--- src/rtl/ascon_aead_sequencer_pkg.sv ---
// Shared definitions for the Ascon-128 AEAD sequencer.
//  - Ascon-128 IV and default round counts
//  - bit positions of the five 64-bit words S0..S4 inside the 320-bit state
//    (S0 occupies the most significant word, matching {IV, K, N} at init)
//  - FSM state encodings for the sequencer and the permutation-call handshake
package ascon_aead_sequencer_pkg;

  localparam logic [63:0]  ASCON_IV         = 64'h80400c0600000000;
  localparam int unsigned  ROUNDS_A_DEFAULT = 12;
  localparam int unsigned  ROUNDS_B_DEFAULT = 6;

  localparam int unsigned  STATE_W = 320;
  localparam int unsigned  WORD_W  = 64;

  // Use as s[Sx_MSB -: WORD_W]
  localparam int unsigned  S0_MSB = 319;
  localparam int unsigned  S1_MSB = 255;
  localparam int unsigned  S2_MSB = 191;
  localparam int unsigned  S3_MSB = 127;
  localparam int unsigned  S4_MSB = 63;

  typedef enum logic [3:0] {
    StIdle,
    StInitP,
    StAd,
    StAdP,
    StDsep,
    StMsg,
    StMsgP,
    StFinP,
    StTag
  } aead_state_e;

  typedef enum logic [1:0] {
    PcIdle,
    PcCall,
    PcRel
  } perm_call_state_e;

endpackage

--- src/rtl/ascon_aead_sequencer_perm_call.sv ---
// Start/ready/release handshake towards the shared Ascon permutation core.
//  req         in   level from the sequencer, held until done
//  rnd         in   round count for the pending call
//  s_out       in   state to permute; the sequencer keeps it stable during a call
//  done        out  1-cycle pulse: perm_s_in is valid, sequencer captures s_in
//  s_in        out  permuted state (pass-through of perm_s_in)
//  perm_*      core-side handshake; perm_start is a registered level
// After each call the block waits in PcRel until the core has dropped
// perm_ready, so a lingering ready can never complete the next call early.
module ascon_aead_sequencer_perm_call
  import ascon_aead_sequencer_pkg::*;
(
  input  logic                 clk,
  input  logic                 reset,
  input  logic                 req,
  input  logic [3:0]           rnd,
  input  logic [STATE_W-1:0]   s_out,
  output logic                 done,
  output logic [STATE_W-1:0]   s_in,
  output logic                 perm_start,
  output logic [3:0]           perm_rnd,
  output logic [STATE_W-1:0]   perm_s_out,
  input  logic                 perm_ready,
  input  logic [STATE_W-1:0]   perm_s_in
);

  perm_call_state_e st_q, st_d;

  always_ff @(posedge clk or posedge reset) begin
    if (reset) begin
      st_q <= PcIdle;
    end else begin
      st_q <= st_d;
    end
  end

  always_comb begin
    st_d = st_q;
    unique case (st_q)
      PcIdle:  if (req) st_d = PcCall;
      PcCall:  if (perm_ready) st_d = PcRel;
      PcRel:   if (!perm_ready) st_d = req ? PcCall : PcIdle;
      default: st_d = PcIdle;
    endcase
  end

  always_comb begin
    perm_start = (st_q == PcCall);
    done       = perm_start & perm_ready;
    perm_rnd   = perm_start ? rnd : 4'd0;
    perm_s_out = perm_start ? s_out : '0;
    s_in       = perm_s_in;
  end

endmodule

--- src/rtl/ascon_aead_sequencer.sv ---
// Ascon-128 AEAD mode controller. Owns the 320-bit working state, key
// injection, domain separation and tag compute/compare, and sequences the
// shared permutation core (pa for init/finalization, pb per AD block and per
// non-final message block).
//  start/decrypt/no_ad/key/nonce  operation setup, sampled in IDLE on start
//  ad_valid/ad_data/ad_last/ad_ready      associated-data stream (pre-padded)
//  din_valid/din_data/din_last/din_ready  PT/CT stream (pre-padded, >=1 block)
//  dout_valid/dout_data           CT/PT out, pulse the cycle after accept
//  tag_in/tag_valid/tag/auth_ok   tag result, pulse at end of operation
//  busy                           high from start accept until back in IDLE
//  perm_*                         permutation core handshake
module ascon_aead_sequencer
  import ascon_aead_sequencer_pkg::*;
#(
  parameter logic [63:0] IV       = ASCON_IV,
  parameter int unsigned ROUNDS_A = ROUNDS_A_DEFAULT,
  parameter int unsigned ROUNDS_B = ROUNDS_B_DEFAULT
) (
  input  logic           clk,
  input  logic           reset,
  input  logic           start,
  input  logic           decrypt,
  input  logic           no_ad,
  input  logic [127:0]   key,
  input  logic [127:0]   nonce,
  input  logic           ad_valid,
  input  logic [63:0]    ad_data,
  input  logic           ad_last,
  output logic           ad_ready,
  input  logic           din_valid,
  input  logic [63:0]    din_data,
  input  logic           din_last,
  output logic           din_ready,
  output logic           dout_valid,
  output logic [63:0]    dout_data,
  input  logic [127:0]   tag_in,
  output logic           tag_valid,
  output logic [127:0]   tag,
  output logic           auth_ok,
  output logic           busy,
  output logic           perm_start,
  output logic [3:0]     perm_rnd,
  output logic [319:0]   perm_s_out,
  input  logic           perm_ready,
  input  logic [319:0]   perm_s_in
);

  aead_state_e          state_q, state_d;
  logic [STATE_W-1:0]   s_q, s_d;
  logic [127:0]         key_q, key_d;
  logic                 decrypt_q, decrypt_d;
  logic                 no_ad_q, no_ad_d;
  logic                 ad_last_q, ad_last_d;
  logic                 dout_valid_q, dout_valid_d;
  logic [63:0]          dout_data_q, dout_data_d;

  logic                 call_req;
  logic [3:0]           call_rnd;
  logic                 call_done;
  logic [STATE_W-1:0]   call_s_in;
  logic                 ad_acc;
  logic                 din_acc;
  logic [63:0]          msg_word;
  logic [127:0]         tag_calc;

  ascon_aead_sequencer_perm_call u_perm_call (
    .clk        (clk),
    .reset      (reset),
    .req        (call_req),
    .rnd        (call_rnd),
    .s_out      (s_q),
    .done       (call_done),
    .s_in       (call_s_in),
    .perm_start (perm_start),
    .perm_rnd   (perm_rnd),
    .perm_s_out (perm_s_out),
    .perm_ready (perm_ready),
    .perm_s_in  (perm_s_in)
  );

  // State register
  always_ff @(posedge clk or posedge reset) begin
    if (reset) begin
      state_q      <= StIdle;
      s_q          <= '0;
      key_q        <= '0;
      decrypt_q    <= 1'b0;
      no_ad_q      <= 1'b0;
      ad_last_q    <= 1'b0;
      dout_valid_q <= 1'b0;
      dout_data_q  <= '0;
    end else begin
      state_q      <= state_d;
      s_q          <= s_d;
      key_q        <= key_d;
      decrypt_q    <= decrypt_d;
      no_ad_q      <= no_ad_d;
      ad_last_q    <= ad_last_d;
      dout_valid_q <= dout_valid_d;
      dout_data_q  <= dout_data_d;
    end
  end

  // Handshakes; readies are additionally masked by perm_start
  assign ad_ready  = (state_q == StAd) && !perm_start;
  assign din_ready = (state_q == StMsg) && !perm_start;
  assign ad_acc    = ad_valid & ad_ready;
  assign din_acc   = din_valid & din_ready;
  assign msg_word  = s_q[S0_MSB -: WORD_W] ^ din_data;
  assign tag_calc  = {s_q[S3_MSB -: WORD_W], s_q[S4_MSB -: WORD_W]} ^ key_q;

  // Next-state logic
  always_comb begin
    state_d = state_q;
    unique case (state_q)
      StIdle:  if (start) state_d = StInitP;
      StInitP: if (call_done) state_d = no_ad_q ? StDsep : StAd;
      StAd:    if (ad_acc) state_d = StAdP;
      StAdP:   if (call_done) state_d = ad_last_q ? StDsep : StAd;
      StDsep:  state_d = StMsg;
      StMsg:   if (din_acc) state_d = din_last ? StFinP : StMsgP;
      StMsgP:  if (call_done) state_d = StMsg;
      StFinP:  if (call_done) state_d = StTag;
      StTag:   state_d = StIdle;
      default: state_d = StIdle;
    endcase
  end

  // Datapath next-state
  always_comb begin
    s_d          = s_q;
    key_d        = key_q;
    decrypt_d    = decrypt_q;
    no_ad_d      = no_ad_q;
    ad_last_d    = ad_last_q;
    dout_valid_d = 1'b0;
    dout_data_d  = dout_data_q;
    unique case (state_q)
      StIdle: begin
        if (start) begin
          s_d       = {IV, key, nonce};
          key_d     = key;
          decrypt_d = decrypt;
          no_ad_d   = no_ad;
        end
      end
      StInitP: begin
        if (call_done) s_d = call_s_in ^ {192'b0, key_q};
      end
      StAd: begin
        if (ad_acc) begin
          s_d[S0_MSB -: WORD_W] = s_q[S0_MSB -: WORD_W] ^ ad_data;
          ad_last_d             = ad_last;
        end
      end
      StAdP, StMsgP, StFinP: begin
        if (call_done) s_d = call_s_in;
      end
      StDsep: begin
        s_d[0] = ~s_q[0];
      end
      StMsg: begin
        if (din_acc) begin
          dout_valid_d          = 1'b1;
          dout_data_d           = msg_word;
          s_d[S0_MSB -: WORD_W] = decrypt_q ? din_data : msg_word;
          // Final block: fold the key into S1/S2 ahead of the pa call
          if (din_last) begin
            s_d[S1_MSB -: WORD_W] = s_q[S1_MSB -: WORD_W] ^ key_q[127:64];
            s_d[S2_MSB -: WORD_W] = s_q[S2_MSB -: WORD_W] ^ key_q[63:0];
          end
        end
      end
      default: ;
    endcase
  end

  // Outputs
  always_comb begin
    call_req   = (state_q == StInitP) || (state_q == StAdP) ||
                 (state_q == StMsgP)  || (state_q == StFinP);
    call_rnd   = ((state_q == StInitP) || (state_q == StFinP)) ? 4'(ROUNDS_A) : 4'(ROUNDS_B);
    busy       = (state_q != StIdle);
    tag_valid  = (state_q == StTag);
    tag        = tag_valid ? tag_calc : '0;
    auth_ok    = tag_valid && (decrypt_q ? (tag_calc == tag_in) : 1'b1);
    dout_valid = dout_valid_q;
    dout_data  = dout_data_q;
  end

endmodule

--- config.mk ---
export PLATFORM = ihp-sg13g2
export DESIGN_NAME = ascon_aead_sequencer
export DESIGN_NICKNAME = d
export VERILOG_FILES = /design/src/rtl/ascon_aead_sequencer_pkg.sv /design/src/rtl/ascon_aead_sequencer_perm_call.sv /design/src/rtl/ascon_aead_sequencer.sv
export SDC_FILE = /design/constraint.sdc
export NUM_CORES = 2
export LEC_CHECK = 0
export ABC_AREA = 0
export BUFFER_PORTS_ARGS = -buffer_cell sg13g2_buf_2
export CORE_AREA = 20 20 444 447
export DETAILED_ROUTE_END_ITERATION = 7
export DIE_AREA = 0 0 464 467
export GPL_TIMING_DRIVEN = 0
export PLACE_DENSITY_LB_ADDON = 0.1
export SYNTH_ARGS = -nofsm -noshare
export SYNTH_HDL_FRONTEND = slang
export SYNTH_SLANG_ARGS = --single-unit
--- constraint.sdc ---
create_clock -name clk -period 11 [get_ports clk]
set_clock_uncertainty 0.15 [all_clocks]
set_input_delay 0.55 -clock clk [delete_from_list [all_inputs] [get_ports clk]]
set_output_delay 0.55 -clock clk [all_outputs]
set_load 0.03 [all_outputs]
==> flow_metrics.env <==
export IMPL_die_w_um=464
export IMPL_wire_per_inst_um=53.3
export IMPL_end_kind="primary output"
export IMPL_tap_cells=0
export IMPL_grt_use_metal3_pct=31.7
export IMPL_htreeDepth=4
export IMPL_die_area_um2=217000
export IMPL_ctsResizeCount=0
export IMPL_cts_buffers_inserted=83
export IMPL_drt_total_wl_um=315000
export IMPL_seq_area_frac_synth_pct=40.3
export IMPL_cts_hold_fix_buffers=0
export IMPL_cts_setup_buffers=0
export IMPL_worst_slack_ns=7.35
export IMPL_power_frac_clock_pct=13.7
export IMPL_swShare_pct=42.3
export IMPL_clkTransAtPathRegs_ns=0.03
export IMPL_setup_viol=0
export IMPL_critPathSlowestCell="nor4_1"
export IMPL_arrival_ns=2.95
export IMPL_metal2_usage_pct=39.8
export IMPL_holdWs_ns=0.130
export IMPL_cts_tree="built"
export IMPL_busiest_layer="Metal2"
export IMPL_drt_first_pass_iters=5
export IMPL_p_sw_mw=6.14
export IMPL_pwr_share_seq_pct=29.9
export IMPL_p_comb_share_pct=56.4
export IMPL_power_per_cell_area_nw_per_um2=175
export IMPL_dp_hpwl_um=270000
export IMPL_synth_area_per_cell_um2=15.5
export IMPL_num_vias=40000
export IMPL_clk_latency_ns=0.36
export IMPL_fmax_mhz=274
export IMPL_path_cells="buf_1 -> xnor2_1 -> xnor2_1 -> nor4_1 -> nand4_1 -> nor4_1 -> nand2_1 -> a21oi_1 -> buf_2"
export IMPL_place_congestion=0.659
export IMPL_period_share_pct=33.2
export IMPL_synth_area_um2=63400
export IMPL_cts_sinks=522
export IMPL_drive_gt1_share_pct=27.3
export IMPL_ant_nets=0
export IMPL_fillCellCount=11100
export IMPL_clockBufferDepth=3
export IMPL_p_leak_nw=6570
export IMPL_rows=112
export IMPL_grt_antenna_before_repair=21
export IMPL_grt_overflow=0
export IMPL_grt_use_total_pct=18.0
export IMPL_critPathMaxFanout=4
export IMPL_final_common_cell="buf_2"
export IMPL_grt_max_degree=17
export IMPL_hold_viol=0
export IMPL_slew_violations=0
export IMPL_dpl_worst_slack_ns=7.66
export IMPL_rsz0062_at_grt="no"
export IMPL_fin_cells=5911
export IMPL_min_path_type="flip-flop to flip-flop"
export IMPL_ys_ff_latch=522
export IMPL_violations="max-fanout violations"
export IMPL_drv_fanout=1
export IMPL_vias_per_cell=6.76
export IMPL_die_y_um=467
export IMPL_dp_cells=5812
export IMPL_drtIter0Drc=3416
export IMPL_fin_crit_ns=3.65
export IMPL_ios=1365
export IMPL_root_buffer="buf_16"
export IMPL_grt_pass1_vias=39000
export IMPL_max_stage_delay_ns=0.67
export IMPL_slew_headroom_pct=72.0
export IMPL_use_metal4_pct=1.08
export IMPL_tightest_slew_ns=0.702
export IMPL_grt_pass1_wl_um=405000
export IMPL_nets=6739
export IMPL_ir_worst_vdd_v=0.00652
export IMPL_synthToLayoutAreaGrowth_pct=30.6
export IMPL_initial_utilization_pct=35.3
export IMPL_required_ns=10.30
export IMPL_p_int_mw=8.36
export IMPL_portBuffers=1360
export IMPL_finalPower_mw=14.5
export IMPL_cp_start_kind="flip-flop"
export IMPL_synth_main_ff_cell="dfrbpq_1"
export IMPL_worstSetupPathType="flip-flop to primary output"
export IMPL_cap_violations=0
export IMPL_final_cell_mix="1,411 x buf_2, 724 x buf_1, 702 x o21ai_1"
export IMPL_core_area_um2=179000
export IMPL_syn_inst=4096
export IMPL_outcome="finished with violations"
export IMPL_synth_net_count=4938
export IMPL_ys_warn_count=1
export IMPL_synth_cell_type_count=37
export IMPL_drc_errors=0
==> synthesized netlist by cell type (2+ instances only) <==
cell        n  area [µm²]
a21oi_1    13         118
a221oi_1  136        1970
a22oi_1   248        2690
and2_1    324        2940
buf_1     368        2670
buf_16     15         680
buf_2      51         463
buf_4      25         363
buf_8      48        1130
dfrbpq_1  522       25600
inv_1     138         751
inv_2       2        14.5
mux2_1    265        4810
nand2_1   135         980
nand2b_1    7        63.5
nand2b_2    3        43.5
nand3_1     2        18.1
nand3b_1    4        50.8
nand4_1     8        87.1
nor2_1    392        2840
nor2_2      3        32.7
nor2b_1    62         562
nor3_1    134        1220
nor4_1     35         381
nor4_2      2        43.5
o21ai_1   702        6370
or2_1       3        27.2
xnor2_1   379        5500
xor2_1     62         900
==> routing by layer <==
metal	up-vias	wire (µm)
Metal1	18100	-
Metal2	19900	141000
Metal3	1902	152000
Metal4	116	19300
Metal5	-	2390
==> worst max-delay path: cells and delay by family, from the launching register on <==
family	cells	cell delay [ns]
XOR/XNOR	2	0.72
AND/OR/NAND/NOR	4	1.30
buffers and inverters	2	0.28
flip-flops	1	0.16
AO/OA/AOI/OAI	1	0.12
==> power groups by stage <==
stage	clock network, mW	logic (mW)	registers (mW)
after floorplan	0	4.85	4.42
after global placement	0	7.62	4.50
after detailed placement	0	8.03	4.34
after CTS	1.97	8.06	4.33
after global routing	2.05	8.69	4.39
final	1.99	8.17	4.34
==> cell families after synthesis <==
kind of cell           Yosys count  synth area share, %
buffers and inverters          647                 9.58
flip-flops                     522                 40.3
XOR/XNOR                       441                 10.1
multiplexers                   266                 7.62
other                            1               0.0114
AND/OR/NAND/NOR               1117                 14.7
AO/OA/AOI/OAI                 1102                 17.7
==> final timing paths <==
| kind | slack (ns) | startpoint | cells after the start | to |
|---|---|---|---|---|
| setup reg to reg | 8.32 | state_q[2] | 12 | s_q[17] |
| hold reg to reg | 0.13 | dout_data[7] | 2 | dout_data[7] |
| setup / recovery | 7.35 | key_q[27] | 9 | auth_ok |
| max in group asynchronous | 8.60 | reset | 8 | key_q[39] |
| min in group asynchronous | 1.03 | reset | 4 | s_q[107] |
| hold / removal | 0.13 | dout_data[7] | 2 | dout_data[7] |
==> registers in the layout (all words and copies together), names as in the netlist <==
name / cells
state_q: 4
key_q: 128
s_q: 320
decrypt_q: 1
ad_last_q: 1
dout_valid: 1
no_ad_q: 1
u_perm_call.st_q: 2
dout_data: 64
==> final cells by class <==
class	instances	area, µm²	area share (%)
diodes	1	5.44	0.00658
clock buffers	98	4450	5.37
inverters	140	766	0.925
tie cells	1	7.26	0.00877
repair buffers	1716	14900	18.0
plain buffers	507	5310	6.41
multi-input cells	2926	31800	38.4
flip-flops and latches	522	25600	30.9
==> through the flow <==
stage	setup TNS, ns	util [%]	area, µm²
2_1_floorplan	0	-	63400
3_3_place_gp	-1882.49	42.2	75700
3_5_place_dp	0	43.7	78300
4_1_cts	0	46.1	82800
5_1_grt	0	46.1	82800
6_report	0	46.1	82800
(Power assumes the default switching activity.)
